## config.mk

```make
export PLATFORM = ihp-sg13g2
export DESIGN_NAME = pc_sequencer
export DESIGN_NICKNAME = d
export VERILOG_FILES = /design/src/rtl/pc_sequencer.sv
export SDC_FILE = /design/constraint.sdc
export NUM_CORES = 1
export LEC_CHECK = 0
export BUFFER_PORTS_ARGS = -buffer_cell sg13g2_buf_2
export CORE_AREA = 20 20 83 86
export DETAILED_ROUTE_END_ITERATION = 7
export DIE_AREA = 0 0 103 106
export GPL_TIMING_DRIVEN = 0
export SLEW_MARGIN = 20
export SYNTH_ARGS = -nofsm -noshare
export SYNTH_HDL_FRONTEND = slang
export SYNTH_SLANG_ARGS = --single-unit
export TNS_END_PERCENT = 50
```

## constraint.sdc

```tcl
create_clock -name clk -period 3 [get_ports clk]
set_clock_uncertainty 0.2 [all_clocks]
set_input_delay 0 -clock clk [delete_from_list [all_inputs] [get_ports clk]]
set_output_delay 0 -clock clk [all_outputs]
set_load 0.02 [all_outputs]
```

## src/rtl/pc_sequencer.sv

```systemverilog
// pc_sequencer: fetch-stage PC with increment, jump and a call/return stack.
// Define PC_CALL_STACK_EN to build the return-address stack; otherwise call acts as load.
module pc_sequencer #(
   parameter int WIDTH = 11,
   parameter int STACK_DEPTH = 4,
   parameter logic [WIDTH-1:0] RESET_VECTOR = '0
) (
   input  logic             clk,
   input  logic             reset,
   input  logic             increment,
   input  logic             load,
   input  logic [WIDTH-1:0] D,
   input  logic             call,
   input  logic             ret,
   output logic [WIDTH-1:0] Q,
   output logic             stack_empty,
   output logic             stack_full,
   output logic             stack_err
);
   logic [WIDTH-1:0] q_q, q_d;
   assign Q = q_q;
`ifdef PC_CALL_STACK_EN
   localparam int SPW = $clog2(STACK_DEPTH + 1);
   // Entry index width; at least one bit so a single-entry stack still has a valid address.
   localparam int AW = (STACK_DEPTH > 1) ? $clog2(STACK_DEPTH) : 1;
   logic [WIDTH-1:0] stack_q [2**AW];
   logic [SPW-1:0]   sp_q, sp_d, sp_m1;
   logic             err_q, err_d, push;
   assign sp_m1       = sp_q - SPW'(1);
   assign stack_empty = (sp_q == '0);
   assign stack_full  = (sp_q == SPW'(STACK_DEPTH));
   assign stack_err   = err_q;
   always_comb begin
      q_d  = q_q;
      sp_d = sp_q;
      err_d = err_q;
      push = 1'b0;
      if (ret) begin
         if (stack_empty) err_d = 1'b1;
         else begin
            q_d  = stack_q[sp_m1[AW-1:0]];
            sp_d = sp_m1;
         end
      end else if (call) begin
         q_d = D;
         if (stack_full) err_d = 1'b1;
         else begin
            push = 1'b1;
            sp_d = sp_q + SPW'(1);
         end
      end else if (load) q_d = D;
      else if (increment) q_d = q_q + WIDTH'(1);
   end
   always_ff @(posedge clk) begin
      if (reset) begin
         q_q   <= RESET_VECTOR;
         sp_q  <= '0;
         err_q <= 1'b0;
      end else begin
         q_q   <= q_d;
         sp_q  <= sp_d;
         err_q <= err_d;
      end
   end
   always_ff @(posedge clk) begin
      if (push && !reset) stack_q[sp_q[AW-1:0]] <= q_q + WIDTH'(1);
   end
`else
   logic unused_ret;
   assign unused_ret  = ret;
   assign stack_empty = 1'b1;
   assign stack_full  = 1'b0;
   assign stack_err   = 1'b0;
   always_comb q_d = (call || load) ? D : increment ? q_q + WIDTH'(1) : q_q;
   always_ff @(posedge clk) begin
      if (reset) q_q <= RESET_VECTOR;
      else q_q <= q_d;
   end
`endif
endmodule

```

## ihp-sg13g2_excerpts/config.mk

```make
# Some lines of ihp-sg13g2/config.mk
# The design's config.mk overrides what is set with ?=.
export DONT_USE_CELLS += \
sg13g2_lgcp_1 \
sg13g2_sighold \
sg13g2_slgcp_1 \
sg13g2_dfrbp_2
export MIN_ROUTING_LAYER    ?= Metal2
export MAX_ROUTING_LAYER    ?= Metal5
```

## ihp-sg13g2_excerpts/tech.lef

```lef
# Some lines of ihp-sg13g2/lef/sg13g2_tech.lef
LAYER Metal2
  TYPE ROUTING ;
  DIRECTION VERTICAL ;
  PITCH 0.48 ;
  WIDTH 0.20 ;
END Metal2
LAYER Metal3
  TYPE ROUTING ;
  DIRECTION HORIZONTAL ;
  PITCH 0.42 ;
  WIDTH 0.20 ;
END Metal3
LAYER Metal4
  TYPE ROUTING ;
  DIRECTION VERTICAL ;
  PITCH 0.48 ;
  WIDTH 0.20 ;
END Metal4
LAYER Metal5
  TYPE ROUTING ;
  DIRECTION HORIZONTAL ;
  PITCH 0.42 ;
  WIDTH 0.20 ;
END Metal5
# Some lines of ihp-sg13g2/lef/sg13g2_stdcell.lef
SITE CoreSite
  CLASS CORE ;
  SIZE 0.48 BY 3.78 ;
END CoreSite
```

## ihp-sg13g2_excerpts/setRC.tcl

```tcl
# Some lines of ihp-sg13g2/setRC.tcl
# kohm/um and pF/um, for estimates until the routed wires are extracted.
set_layer_rc -layer Metal2 -resistance 2.53519E-03 -capacitance 1.69121E-04
set_layer_rc -layer Metal3 -resistance 1.54329E-03 -capacitance 1.82832E-04
set_layer_rc -layer Metal4 -resistance 6.31424E-04 -capacitance 1.66454E-04
set_layer_rc -layer Metal5 -resistance 6.84051E-04 -capacitance 8.57431E-05
set_wire_rc -signal -resistance 2.07259E-03 -capacitance 1.73072E-04
set_wire_rc -clock -resistance 2.48603E-03 -capacitance 1.44812E-04
```

## ihp-sg13g2_excerpts/cells.lib

```liberty
/* Excerpt of the cell library that the flow read, with its values unchanged. Cells: for some kinds
   of gate, the type with the most instances after synthesis (run 1). Some cells of the worst setup
   path after layout (run 1) are included. Delay tables are given for some arcs of that path. Of an
   arc's conditions, only those that set its delay on the path are kept. Further tables are
   examples, with their first few index points only. Other cells, attributes and tables are omitted.
   */
/* ihp-sg13g2/lib/sg13g2_stdcell_typ_1p20V_25C.lib */
library (sg13g2_stdcell_typ_1p20V_25C) {
  delay_model : table_lookup;
  capacitive_load_unit (1,pf);
  leakage_power_unit : "1pW";
  time_unit : "1ns";
  voltage_unit : "1V";
  nom_temperature : 25;
  nom_voltage : 1.2;
  operating_conditions (sg13g2_stdcell_typ_1p20V_25C) {
    process : 1;
    temperature : 25;
    voltage : 1.2;
  }
  power_lut_template (POWER_7x7ds1) {
    variable_1 : input_transition_time;
    variable_2 : total_output_net_capacitance;
  }
  lu_table_template (TIMING_DELAY_7x7ds1) {
    variable_1 : input_net_transition;
    variable_2 : total_output_net_capacitance;
  }
  power_lut_template (passive_POWER_7x1ds1) {
    variable_1 : input_transition_time;
  }
  cell (sg13g2_a21oi_1) {
    area : 9.072;
    cell_leakage_power : 114.477;
    pin (Y) {
      direction : "output";
      function : "!((A1*A2)+B1)";
      max_capacitance : 0.3;
      timing () {
        related_pin : "B1";
        timing_sense : negative_unate;
        timing_type : combinational;
        when : "(A1 * !A2)";
        cell_rise (TIMING_DELAY_7x7ds1) {
          index_1 ("0.0186, 0.0966, 0.174, 0.3294, 0.6408, 1.263, 2.5074");
          index_2 ("0.001, 0.0234, 0.039, 0.0648, 0.108, 0.18, 0.3");
          values ( \
            "0.0442518, 0.177882, 0.26846, 0.41776, 0.667508, 1.08338, 1.7764", \
            "0.0714742, 0.213119, 0.303945, 0.453705, 0.703854, 1.11994, 1.81422", \
            "0.0880628, 0.246723, 0.338496, 0.488213, 0.738568, 1.15557, 1.84807", \
            "0.110441, 0.306734, 0.407092, 0.56081, 0.811394, 1.22783, 1.92065", \
            "0.141166, 0.397947, 0.520893, 0.695059, 0.958079, 1.3774, 2.0701", \
            "0.181362, 0.523613, 0.681658, 0.900786, 1.2082, 1.66193, 2.36418", \
            "0.233712, 0.687653, 0.901985, 1.1898, 1.58521, 2.13159, 2.91669" \
          );
        }
      }
      internal_power () {
        related_pin : "B1";
        rise_power (POWER_7x7ds1) {
          index_1 ("0.0186, 0.0966, 0.174");
          index_2 ("0.001, 0.0234, 0.039");
          values ( \
            "0.00220478, 0.00264468, 0.0026041", \
            "0.00214634, 0.00240001, 0.00244723", \
            "0.00229774, 0.00232475, 0.00238325" \
          );
        }
      }
    }
    pin (A1) {
      direction : "input";
      capacitance : 0.00301392;
      rise_capacitance : 0.00298592;
      fall_capacitance : 0.00304192;
    }
    pin (A2) {
      direction : "input";
      capacitance : 0.00304949;
      rise_capacitance : 0.00309582;
      fall_capacitance : 0.00300316;
    }
    pin (B1) {
      direction : "input";
      capacitance : 0.00287829;
      rise_capacitance : 0.0029488;
      fall_capacitance : 0.00280779;
    }
  }
  cell (sg13g2_dfrbpq_1) {
    area : 48.9888;
    cell_leakage_power : 510.516;
    pin (Q) {
      direction : "output";
      function : "IQ";
      max_capacitance : 0.3;
    }
    pin (CLK) {
      direction : "input";
      capacitance : 0.00276968;
      rise_capacitance : 0.00296935;
      fall_capacitance : 0.00253673;
      internal_power () {
        rise_power (passive_POWER_7x1ds1) {
          index_1 ("0.0186, 0.0966, 0.174");
          values ( \
            "0.0110468, 0.0106605, 0.0106869" \
          );
        }
      }
    }
    pin (D) {
      direction : "input";
      capacitance : 0.00141962;
      rise_capacitance : 0.00140953;
      fall_capacitance : 0.00142972;
    }
    pin (RESET_B) {
      direction : "input";
      capacitance : 0.00508666;
      rise_capacitance : 0.00509659;
      fall_capacitance : 0.00507838;
    }
    ff (IQ,IQN) {
      clear : "RESET_B'";
      clocked_on : "CLK";
      next_state : "D";
    }
  }
  cell (sg13g2_inv_1) {
    area : 5.4432;
    pin (Y) {
      direction : "output";
      function : "!(A)";
      max_capacitance : 0.3;
      timing () {
        related_pin : "A";
        timing_sense : negative_unate;
        timing_type : combinational;
        cell_rise (TIMING_DELAY_7x7ds1) {
          index_1 ("0.0186, 0.0966, 0.174, 0.3294, 0.6408, 1.263, 2.5074");
          index_2 ("0.001, 0.0234, 0.039, 0.0648, 0.108, 0.18, 0.3");
          values ( \
            "0.0205647, 0.0848969, 0.128137, 0.199515, 0.318905, 0.518173, 0.849492", \
            "0.0398334, 0.127379, 0.172342, 0.243951, 0.363448, 0.563548, 0.894211", \
            "0.0494593, 0.16103, 0.211237, 0.285953, 0.405855, 0.604919, 0.93662", \
            "0.06145, 0.213087, 0.276414, 0.363301, 0.491278, 0.693125, 1.02497", \
            "0.0755205, 0.288689, 0.374069, 0.487653, 0.64212, 0.86334, 1.20383", \
            "0.0904964, 0.386189, 0.508826, 0.663145, 0.869187, 1.1435, 1.52963", \
            "0.103076, 0.507299, 0.680755, 0.904929, 1.19043, 1.56201, 2.05537" \
          );
        }
      }
    }
    pin (A) {
      direction : "input";
      capacitance : 0.00286745;
      rise_capacitance : 0.0029192;
      fall_capacitance : 0.00281571;
    }
  }
  cell (sg13g2_o21ai_1) {
    area : 9.072;
    cell_leakage_power : 126.64;
    pin (Y) {
      direction : "output";
      function : "!((A1+A2)*B1)";
      max_capacitance : 0.3;
    }
    pin (A1) {
      direction : "input";
      capacitance : 0.00337155;
      rise_capacitance : 0.00346418;
      fall_capacitance : 0.00327892;
    }
    pin (A2) {
      direction : "input";
      capacitance : 0.0033406;
      rise_capacitance : 0.00352754;
      fall_capacitance : 0.00315366;
    }
    pin (B1) {
      direction : "input";
      capacitance : 0.00320963;
      rise_capacitance : 0.00329962;
      fall_capacitance : 0.00311964;
    }
  }
}
```

== Cells and area after synthesis (run 1), for the excerpt's cell types ==
{| class="wikitable"
|+ Instances and area
! cell type !! number !! area (sq um)
|-
| dfrbpq_1 || 11 || 538.9
|-
| a21oi_1 || 10 || 90.7
|-
| o21ai_1 || 9 || 81.6
|-
| inv_1 || 3 || 16.3
|-
| types not in the excerpt (14) || 39 || 393.7
|-
| all cells || 72 || 1121.3
|}

== Worst setup path after layout (run 1), arc by arc ==
Loads are pin plus wire capacitance. Wire resistance can move a delay away from a plain table lookup.

* Path kind: input to register
* Input arrival: 0.0000 ns

{| class="wikitable"
|+ Arc by arc
! cell type !! arc !! edge in and out !! input wire delay (ns) !! slew at the input (ns) !! load (pF) !! arc delay (ns) !! arrival at the output (ns)
|-
| dlygate4sd3_1 || A to X || fall to fall || 0.0000 || 0.0000 || 0.0035 || 0.3573 || 0.3573
|-
| buf_2 || A to X || fall to fall || 0.0000 || 0.0382 || 0.0117 || 0.0846 || 0.4419
|-
| inv_1 || A to Y || fall to rise || 0.0001 || 0.0306 || 0.0111 || 0.0543 || 0.4963
|-
| buf_1 || A to X || rise to rise || 0.0000 || 0.0534 || 0.0388 || 0.1731 || 0.6694
|-
| o21ai_1 || B1 to Y || rise to fall || 0.0005 || 0.1632 || 0.0019 || 0.0663 || 0.7363
|-
| dlygate4sd3_1 || A to X || fall to fall || 0.0000 || 0.0492 || 0.0038 || 0.3858 || 1.1221
|-
| a21oi_1 || B1 to Y || fall to rise || 0.0000 || 0.0393 || 0.0031 || 0.0644 || 1.1865
|-
| dlygate4sd3_1 || A to X || rise to rise || 0.0000 || 0.0553 || 0.0022 || 0.3684 || 1.5549
|}

* Data arrival time: 1.5549 ns
* Required time: 2.8530 ns
* Slack: 1.2981 ns

==> run_results.csv, run 1 <==
group,metric,value,unit
outcome,outcome,"completed",
yosys,synth_top_area_share,48.1,%
detailed_routing,num_vias,633,
floorplanning,die_x,103,um
hold_path,min_path_type,"primary input to flip-flop",
clock_network,htree_levels,1,
clock_network,cts_setup_buffers,0,
layout,fill_cells,239,
placed_design,numPortBuffers,26,
clock_network,cts-root-buf,"buf_2",
clock_network,cts_sinks,11,
yosys,ys_warn_count,1,
power,vdd_ir_drop_max,2000,uV
power,sequentialPowerShare,65.1,%
detailed_routing,wire_per_inst,20.4,um
power,leakage,130,nW
power,p_sw,0.0000651,W
floorplanning,dieArea,10900,sq um
yosys,syn_avg_cell_area,15.6,sq um
sta,timing.final.crit_period,1.70,ns
sta,tns,0,ns
sta,fmax,0.588,GHz
sta,final_max_slew_viol_count,0,
placed_design,gp_congestion,0.505,
grt,grt_max_degree,9,
grt,grt_overflow,0,
floorplanning,ios,31,
layout,drive_above_1_share,21.2,%
yosys,syn_inst,72,
yosys,synthTopCellsByCount,"dfrbpq_1, a21oi_1, o21ai_1, xnor2_1",
clock_network,cts_buffer_depth,2,
setup_path,endpoint_kind,"flip-flop",
detailed_routing,first_pass_iters,4,
sta,timing.final.crit_share,56.7,%
sta,finalHoldViolations,0,
setup_path,cp-start-kind,"primary input",
sta,rsz0062_at_grt,"false",
detailed_routing,drcViolationCount,0,
sta,worst_slew_pin_slew,0.284,ns
layout,largest_register_ffs,11,
detailed_routing,final_antenna_net_count,0,
sta,drv_fanout,0,
yosys,ys_types,18,
floorplanning,initial_core_util,29.7,%
yosys,synth_most_common_cell,"dfrbpq_1",
flow_run,maxCapViolCount,0,
placed_design,dp_hpwl,2.18,mm
floorplanning,die_h,106,um
detailed_routing,dr_wl_metal4,32,um
layout,antennaDiodeCount,0,
power,power_frac_comb,18.6,%
setup_path,crit_fanout,8,
clock_network,clk_pin_slew,0.07,ns
power,p_total,0.000329,W
clock_network,cts_tree,"done",
floorplanning,taps,0,
setup_path,critical_path_arrival,1.55,ns
clock_network,cts_made_buffers,3,
floorplanning,rows,16,
grt,grt_pass1_vias,667,
detailed_routing,avgViaCountPerCell,4.62,
yosys,synth_ff_type,"dfrbpq_1",
sta,setup_viol,0,
yosys,synth_seq_cells,11,
setup_path,crit_type,"primary input to flip-flop",
placed_design,place_area,1470,sq um
layout,fin_nets,155,
grt,grt_use_total,3.64,%
power,p_int,0.000263,W
layout,syn2layout_area_growth,62.8,%
sta,slew_headroom,88.7,%
clock_network,hold_buffers,20,
clock_network,cts_resized,0,
power,p_sw_share,19.8,%
yosys,yosys-top-cells-area,"dfrbpq_1, xnor2_1, a21oi_1, o21ai_1, xor2_1",
layout,fin_area,1830,sq um
yosys,synth_area,1120,sq um
detailed_routing,metal3WireLength,1.20,mm
detailed_routing,wl,2.80,mm
setup_path,cp_data_required_time,2.85,ns
detailed_routing,wl_metal2,1.57,mm
power,clkPwrFrac,16.3,%
grt,antenna_found_initial,0,
clock_network,clock_latency,0.17,ns
yosys,yosysSeqAreaShare,48.1,%
floorplanning,core_area,3770,sq um
detailed_routing,drt_iter0_drc,60,
yosys,yosysTopAreaCell,"dfrbpq_1",
power,power.density,180,nW/um^2
grt,grt_pass1_wl,4.29,mm
-- worst max-delay path: stages --
cell	delay, ns
dlygate4sd3_1	0.36
buf_2	0.08
inv_1	0.05
buf_1	0.17
o21ai_1	0.07
dlygate4sd3_1	0.39
a21oi_1	0.06
dlygate4sd3_1	0.37
-- layout make-up --
cell class,instances,area [sq um],area share (%)
Timing Repair Buffer,49,584,32.0
Multi-Input combinational cell,51,515,28.2
Sequential cell,11,539,29.5
Buffer,5,36.3,1.99
Clock inverter,1,5.44,0.298
Tie cell,14,102,5.57
Clock buffer,3,27.2,1.49
Inverter,3,16.3,0.895
-- per-stage QoR --
| step | cells | hold slack (ns) | worst slack, ns | util [%] |
|---|---|---|---|---|
| after floorplan | 84 | -0.144 | 1.79 | - |
| after global placement | 110 | -0.0675 | 1.74 | 38.3 |
| after detailed placement | 113 | -0.0628 | 1.73 | 38.8 |
| after CTS | 137 | 0.0524 | 1.29 | 48.4 |
| after global routing | 137 | 0.0826 | 1.22 | 48.4 |
| final | 137 | 0.0612 | 1.30 | 48.4 |
-- cells in the final DEF, fill, tap and decap left out --
cell,instances
nor2_1,5
nor3_1,2
nor2b_1,1
dlygate4sd3_1,20
buf_2,29
nand4_1,1
buf_1,8
o21ai_1,9
nand2_1,5
nor4_1,2
inv_1,4
and4_1,1
tiehi,12
a21oi_1,10
nand3_1,3
dfrbpq_1,11
and2_1,1
xnor2_1,8
xor2_1,3
tielo,2
-- logic make-up after synthesis --
logic type | after synthesis | share of synthesized area [%]
AND/OR/NAND/NOR | 21 | 16.3
flip-flops | 11 | 48.1
buffers and inverters | 8 | 4.69
AO/OA/AOI/OAI | 19 | 15.4
other | 2 | 1.29
XOR/XNOR | 11 | 14.2
-- power by group through the flow --
| stage | sequential [W] | clock [W] | combinational (W) |
|---|---|---|---|
| detailed placement | 0.000218 | 0 | 0.0000431 |
| global placement | 0.000217 | 0 | 0.0000415 |
| floorplan | 0.000222 | 0 | 0.0000179 |
| global route | 0.000215 | 0.0000600 | 0.0000666 |
| CTS | 0.000214 | 0.0000559 | 0.0000613 |
| finish | 0.000214 | 0.0000534 | 0.0000612 |
-- metal layers --
| layer | vias up | GRT usage, % | share of wire, % |
|---|---|---|---|
| Metal1 | 366 | - | - |
| Metal2 | 258 | 9.75 | 56 |
| Metal3 | 9 | 5.46 | 43 |
| Metal4 | 0 | 0 | 1.1 |
| Metal5 | - | 0 | 0 |
-- worst paths after layout --
kind	from	endpoint	slack (ns)	depth (start not counted)
max	reset	Q[6]$_SDFFE_PP0P_	1.30	8
min	increment	Q[9]$_SDFFE_PP0P_	0.06	5
max reg2reg	Q[1]$_SDFFE_PP0P_	Q[10]$_SDFFE_PP0P_	1.35	5
min reg2reg	Q[9]$_SDFFE_PP0P_	Q[9]$_SDFFE_PP0P_	0.18	2
Power figures use the tool's default switching activity.
==> inputs of run 2 (changes only) <==
--- a/config.mk
+++ b/config.mk
@@ -5,6 +5,7 @@
 export SDC_FILE = /design/constraint.sdc
 export NUM_CORES = 1
 export LEC_CHECK = 0
+export ABC_AREA = 1
 export BUFFER_PORTS_ARGS = -buffer_cell sg13g2_buf_2
 export CORE_AREA = 20 20 83 86
 export DETAILED_ROUTE_END_ITERATION = 7
==> constraint.sdc (replaced) <==
create_clock -name clk -period 1.6 [get_ports clk]
set_clock_uncertainty 0.2 [all_clocks]
set_input_delay 0 -clock clk [delete_from_list [all_inputs] [get_ports clk]]
set_output_delay 0 -clock clk [all_outputs]
set_load 0.02 [all_outputs]
==> run 2 against run 1 <==
  * Global-route usage is 0.52 points higher
  * Combinational power is 91% higher
  * Power is 89% higher
  * Via count is 24% higher
  * Cell count is 12% higher
  * Worst hold slack worse by 0.040 ns
  * First-iteration DRC count is 33% lower
  * Clock-buffer cell count stayed put
  * Sequential power is 86% higher
==> run_results.csv, run 2 <==
group,metric,value,unit
outcome,outcome,"completed",
grt,grt_max_degree,9,
layout,fin_util,50.7,%
setup_path,critical_path_arrival,1.39,ns
placed_design,gp_congestion,0.497,
detailed_routing,num_vias,787,
flow_run,maxCapViolCount,0,
yosys,synth_top_area_share,44.8,%
sta,worst_slew_pin_slew,0.293,ns
setup_path,cp_data_required_time,1.47,ns
power,p_total,0.000621,W
sta,finalHoldViolations,0,
detailed_routing,wire_per_inst,20.7,um
yosys,yosys-top-cells-area,"dfrbpq_1, o21ai_1, a221oi_1, inv_1, nand2_1",
grt,antenna_found_initial,0,
sta,drv_fanout,0,
clock_network,clk_pin_slew,0.08,ns
sta,holdWs,0.0212,ns
clock_network,cts-root-buf,"buf_2",
layout,mostFrequentLayoutCells,"buf_2, dlygate4sd3_1, inv_1",
clock_network,cts_sinks,11,
yosys,synth_comb_area_leader,"simple AND/OR/NAND/NOR gates",
placed_design,numPortBuffers,26,
sta,slew_headroom,88.3,%
yosys,synthTopCellsByCount,"inv_1, o21ai_1, dfrbpq_1, nand2_1",
yosys,synth_area,1200,sq um
setup_path,cp-start-kind,"flip-flop",
floorplanning,ios,31,
layout,fin_nets,171,
yosys,synth_ff_type,"dfrbpq_1",
power,leakage,126,nW
clock_network,cts_buffer_depth,2,
yosys,synth_most_common_cell,"inv_1",
clock_network,cts_tree,"done",
clock_network,htree_levels,1,
power,p_sw,0.000131,W
clock_network,clock_latency,0.18,ns
layout,syn2layout_area_growth,59.1,%
floorplanning,die_x,103,um
layout,antennaDiodeCount,0,
sta,setup_viol,0,
floorplanning,initial_core_util,31.9,%
detailed_routing,avgViaCountPerCell,5.14,
floorplanning,taps,0,
power,vdd_ir_drop_max,4850,uV
layout,largest_register_ffs,11,
sta,layout_setup_ws,0.0803,ns
power,p_int,0.000490,W
clock_network,cts_resized,0,
grt,grt_overflow,0,
detailed_routing,drt_iter0_drc,40,
layout,fin_cells,153,
floorplanning,core_area,3770,sq um
yosys,ys_types,18,
layout,fill_cells,240,
yosys,ys_warn_count,1,
layout,final_common_cell,"buf_2",
yosys,syn_avg_cell_area,13.7,sq um
yosys,yosysTopAreaCell,"dfrbpq_1",
sta,rsz0062_at_grt,"true",
floorplanning,dieArea,10900,sq um
yosys,syn_inst,88,
detailed_routing,wl,3.17,mm
sta,timing.final.crit_share,95.0,%
clock_network,cts_made_buffers,3,
power,sequentialPowerShare,64.2,%
setup_path,crit_fanout,4,
power,power.density,325,nW/um^2
yosys,synth_seq_cells,11,
yosys,synth-compound-area-share,22.6,%
yosys,yosysSeqAreaShare,44.8,%
layout,drive_above_1_share,22.9,%
grt,grt_pass1_vias,767,
sta,final_max_slew_viol_count,0,
detailed_routing,final_antenna_net_count,0,
placed_design,post-place-ws,0.137,ns
detailed_routing,first_pass_iters,4,
power,clkPwrFrac,17.0,%
sta,fmax,0.658,GHz
detailed_routing,drcViolationCount,0,
yosys,synth_xor_xnor_area_share,0,%
sta,timing.final.crit_period,1.52,ns
power,power_frac_comb,18.8,%
grt,grt_pass1_wl,4.86,mm
setup_path,crit_type,"flip-flop to flip-flop",
floorplanning,die_h,106,um
power,p_sw_share,21.1,%
setup_path,endpoint_kind,"flip-flop",
floorplanning,rows,16,
yosys,yosys.area_share.simple,22.6,%
yosys,synthMuxAreaShare,0,%
grt,grt_use_total,4.16,%
placed_design,dp.cells,128,
hold_path,min_path_type,"primary input to flip-flop",
placed_design,dp_hpwl,2.44,mm
run 2: changes by cell type after synthesis, moves of 2 or more:
cell and change:
a21oi_1 -3, a221oi_1 +6, inv_1 +11, nand2_1 +5, nand2_2 +2, nor2_1 +2, nor3_2 +2, nor4_1 -2
o21ai_1 +3, xnor2_1 -8, xor2_1 -3
run 2: cell type report:
class	instances	area (sq um)	area share [%]
clock inverters	1	5.44	0.284
repair buffers	49	591	30.9
multi-input cells	57	544	28.4
tie cells	14	102	5.31
inverters	14	76.2	3.98
clock buffers	3	27.2	1.42
flip-flops and latches	11	539	28.2
plain buffers	4	29.0	1.52
run 2: metal layers:
metal   vias up  share of wire (%)  global-route usage, %  wire length, um
Metal3       18                 44                   6.42             1410
Metal5        -                  0                      0                0
Metal2      347                 53                   10.9             1690
Metal1      422                  -                      -                -
Metal4        0                2.5                      0               78
run 2: cells by family (layout without fill, tap and decap cells):
| kind of cell | after synthesis | count (layout) |
|---|---|---|
| simple gates | 31 | 31 |
| buf+inv | 18 | 71 |
| other cells | 2 | 14 |
| compound gates | 26 | 26 |
| flops | 11 | 11 |
run 2: worst paths after layout:
path | start | end | slack (ns) | depth (start not counted)
min | load | Q[3]$_SDFFE_PP0P_ | 0.02 | 5
max | Q[1]$_SDFFE_PP0P_ | Q[5]$_SDFFE_PP0P_ | 0.08 | 7
max reg2reg | Q[1]$_SDFFE_PP0P_ | Q[5]$_SDFFE_PP0P_ | 0.08 | 7
min reg2reg | Q[10]$_SDFFE_PP0P_ | Q[10]$_SDFFE_PP0P_ | 0.14 | 2
run 2: repair_timing:
action | in CTS | in global routing
endpoints found under the hold margin | 11 | 0
setup endpoints to repair | 0 | 4
setup buffers | 0 | 1
hold buffers | 20 | 0
run 2: power by group through the flow:
stage | sequential, W | clock, W | combinational, W
after floorplan | 0.000415 | 0 | 0.0000359
after global placement | 0.000405 | 0 | 0.0000815
after detailed placement | 0.000406 | 0 | 0.0000836
after CTS | 0.000399 | 0.000107 | 0.000117
after global routing | 0.000400 | 0.000124 | 0.000128
final | 0.000399 | 0.000105 | 0.000117
run 2: per-stage QoR:
step / TNS (ns) / area, sq um
after floorplan: 0 / 1290
after global placement: 0 / 1530
after detailed placement: 0 / 1540
after CTS: 0 / 1900
after global routing: -0.0153 / 1910
final: 0 / 1910
run 2: worst max-delay path: stages, from the launching register on:
cell	delay [ns]
dfrbpq_1	0.23
nand2_2	0.09
nor3_2	0.14
nand2_1	0.07
inv_1	0.05
a21oi_1	0.08
a221oi_1	0.13
dlygate4sd3_1	0.41
==> inputs of run 3 (changes only) <==
--- a/config.mk
+++ b/config.mk
@@ -6,11 +6,13 @@
 export NUM_CORES = 1
 export LEC_CHECK = 0
 export ABC_AREA = 1
+export ABC_CLOCK_PERIOD_IN_PS = 1600
 export BUFFER_PORTS_ARGS = -buffer_cell sg13g2_buf_2
 export CORE_AREA = 20 20 83 86
 export DETAILED_ROUTE_END_ITERATION = 7
 export DIE_AREA = 0 0 103 106
 export GPL_TIMING_DRIVEN = 0
+export HOLD_SLACK_MARGIN = 0.03
 export SLEW_MARGIN = 20
 export SYNTH_ARGS = -nofsm -noshare
 export SYNTH_HDL_FRONTEND = slang
==> run 3 against run 2 <==
  * Clock power is essentially flat
  * Cell area rose by 3.4%
  * Power grew 1.2%
  * Global-route usage up 0.15 points
==> run_results.csv, run 3 (synthesized netlist as in run 2, its figures left out) <==
group,metric,value,unit
sta,timing.final.crit_period,1.52,ns
floorplanning,taps,0,
detailed_routing,avgViaCountPerCell,5.34,
sta,drv_fanout,0,
layout,largest_register_ffs,11,
floorplanning,initial_core_util,31.9,%
setup_path,critical_path_arrival,1.34,ns
setup_path,path_common_cell,"dlygate4sd3_1",
grt,metal2_usage,11.5,%
floorplanning,die_h,106,um
layout,antennaDiodeCount,0,
detailed_routing,drcViolationCount,0,
sta,setup_viol,0,
floorplanning,dieArea,10900,sq um
sta,layout_setup_ws,0.0835,ns
sta,rsz0062_at_grt,"false",
power,vdd_ir_drop_max,4830,uV
grt,busiest_layer,"Metal2",
sta,tns,0,ns
grt,use_metal3,6.52,%
setup_path,crit_fanout,7,
placed_design,numPortBuffers,26,
grt,antenna_found_initial,0,
layout,drive_above_1_share,22.3,%
layout,mostFrequentLayoutCells,"buf_2, dlygate4sd3_1, inv_1",
sta,slew_headroom,88.2,%
layout,final_common_cell,"buf_2",
clock_network,cts_tree,"done",
grt,grt_overflow,0,
detailed_routing,final_antenna_net_count,0,
clock_network,cts_buffer_depth,2,
layout,fin_nets,175,
grt,grt_use_total,4.32,%
detailed_routing,num_vias,838,
setup_path,cp_data_required_time,1.42,ns
layout,fill_cells,238,
layout,syn2layout_area_growth,64.6,%
sta,worst_slew_pin_slew,0.296,ns
clock_network,cts-root-buf,"buf_2",
clock_network,cts_sinks,11,
grt,grt_pass1_vias,801,
grt,grt_util_metal4,0,%
hold_path,min_path_type,"flip-flop to flip-flop",
detailed_routing,drt_iter0_drc,73,
placed_design,post-place-ws,0.137,ns
power,power.density,318,nW/um^2
floorplanning,die_x,103,um
setup_path,cp-start-kind,"primary input",
clock_network,clk_pin_slew,0.06,ns
placed_design,dp_hpwl,2.44,mm
grt,grt_pass1_wl,5.01,mm
clock_network,htree_levels,1,
flow_run,maxCapViolCount,0,
floorplanning,rows,16,
clock_network,cts_made_buffers,3,
setup_path,path_cells,"dlygate4sd3_1, buf_2, nor2_1, a21oi_1, dlygate4sd3_1, a221oi_1",
setup_path,endpoint_kind,"flip-flop",
sta,timing.final.crit_share,94.8,%
clock_network,clock_latency,0.18,ns
floorplanning,ios,31,
layout,seq_area,539,sq um
outcome,outcome,"completed",
power,leakage,123,nW
sta,final_max_slew_viol_count,0,
sta,fmax,0.659,GHz
floorplanning,core_area,3770,sq um
setup_path,crit_type,"primary input to flip-flop",
detailed_routing,wl,3.39,mm
clock_network,cts_resized,0,
sta,finalHoldViolations,0,
layout,multi_input_area,544,sq um
grt,grt_max_degree,9,
detailed_routing,first_pass_iters,4,
placed_design,gp_congestion,0.497,
setup_path,max_stage_delay,0.41,ns
setup_path,critPathSlowestCell,"dlygate4sd3_1",
detailed_routing,wire_per_inst,21.6,um
[run 3: per-stage QoR]
| step | util, % | std cells | area, sq um | hold slack [ns] | total power [W] |
|---|---|---|---|---|---|
| CTS | 52.1 | 156 | 1970 | 0.135 | 0.000630 |
| finish | 52.5 | 157 | 1980 | 0.144 | 0.000629 |
| global placement | 40.4 | 126 | 1530 | -0.0396 | 0.000487 |
| detailed placement | 40.8 | 128 | 1540 | -0.0446 | 0.000490 |
| floorplan | - | 100 | 1290 | -0.147 | 0.000451 |
| global route | 52.5 | 157 | 1980 | 0.164 | 0.000658 |
[run 3: layout make-up]
class / count / share of cell area [%]
Inverter: 14 / 3.85
Multi-Input combinational cell: 57 / 27.5
Timing Repair Buffer: 53 / 33.2
Clock buffer: 3 / 1.37
Buffer: 4 / 1.47
Tie cell: 14 / 5.13
Clock inverter: 1 / 0.275
Sequential cell: 11 / 27.2
[run 3: power by group]
group,internal (W),total [W],switching (W)
logic,0.0000678,0.000125,0.0000573
clock network,0.0000396,0.000104,0.0000648
registers,0.000389,0.000399,0.0000102
[run 3: final timing paths]
path	startpoint	end	slack, ns	cells after the start
setup reg to reg	Q[1]$_SDFFE_PP0P_	Q[4]$_SDFFE_PP0P_	0.11	8
hold / removal	Q[10]$_SDFFE_PP0P_	Q[10]$_SDFFE_PP0P_	0.14	2
setup / recovery	increment	Q[8]$_SDFFE_PP0P_	0.08	6
hold reg to reg	Q[10]$_SDFFE_PP0P_	Q[10]$_SDFFE_PP0P_	0.14	2
[run 3: routing by layer]
metal / routed length (um) / share of wire (%) / up-vias
Metal1: - / - / 429
Metal5: 0 / 0 / -
Metal4: 188 / 5.5 / 0
Metal2: 1740 / 51 / 368
Metal3: 1460 / 43 / 41
[run 3: repair_timing]
action	4_1_cts	5_1_grt
endpoints found under the hold margin	11	0
setup buffers	0	1
hold buffers	24	0
setup endpoints to repair	0	4
[run 3: worst max-delay path, delay by kind of cell]
kind                   cells  cell delay (ns)
and+or+nand+nor            1             0.25
AOI/OAI and AO/OA          2             0.23
buffers and inverters      3             0.86
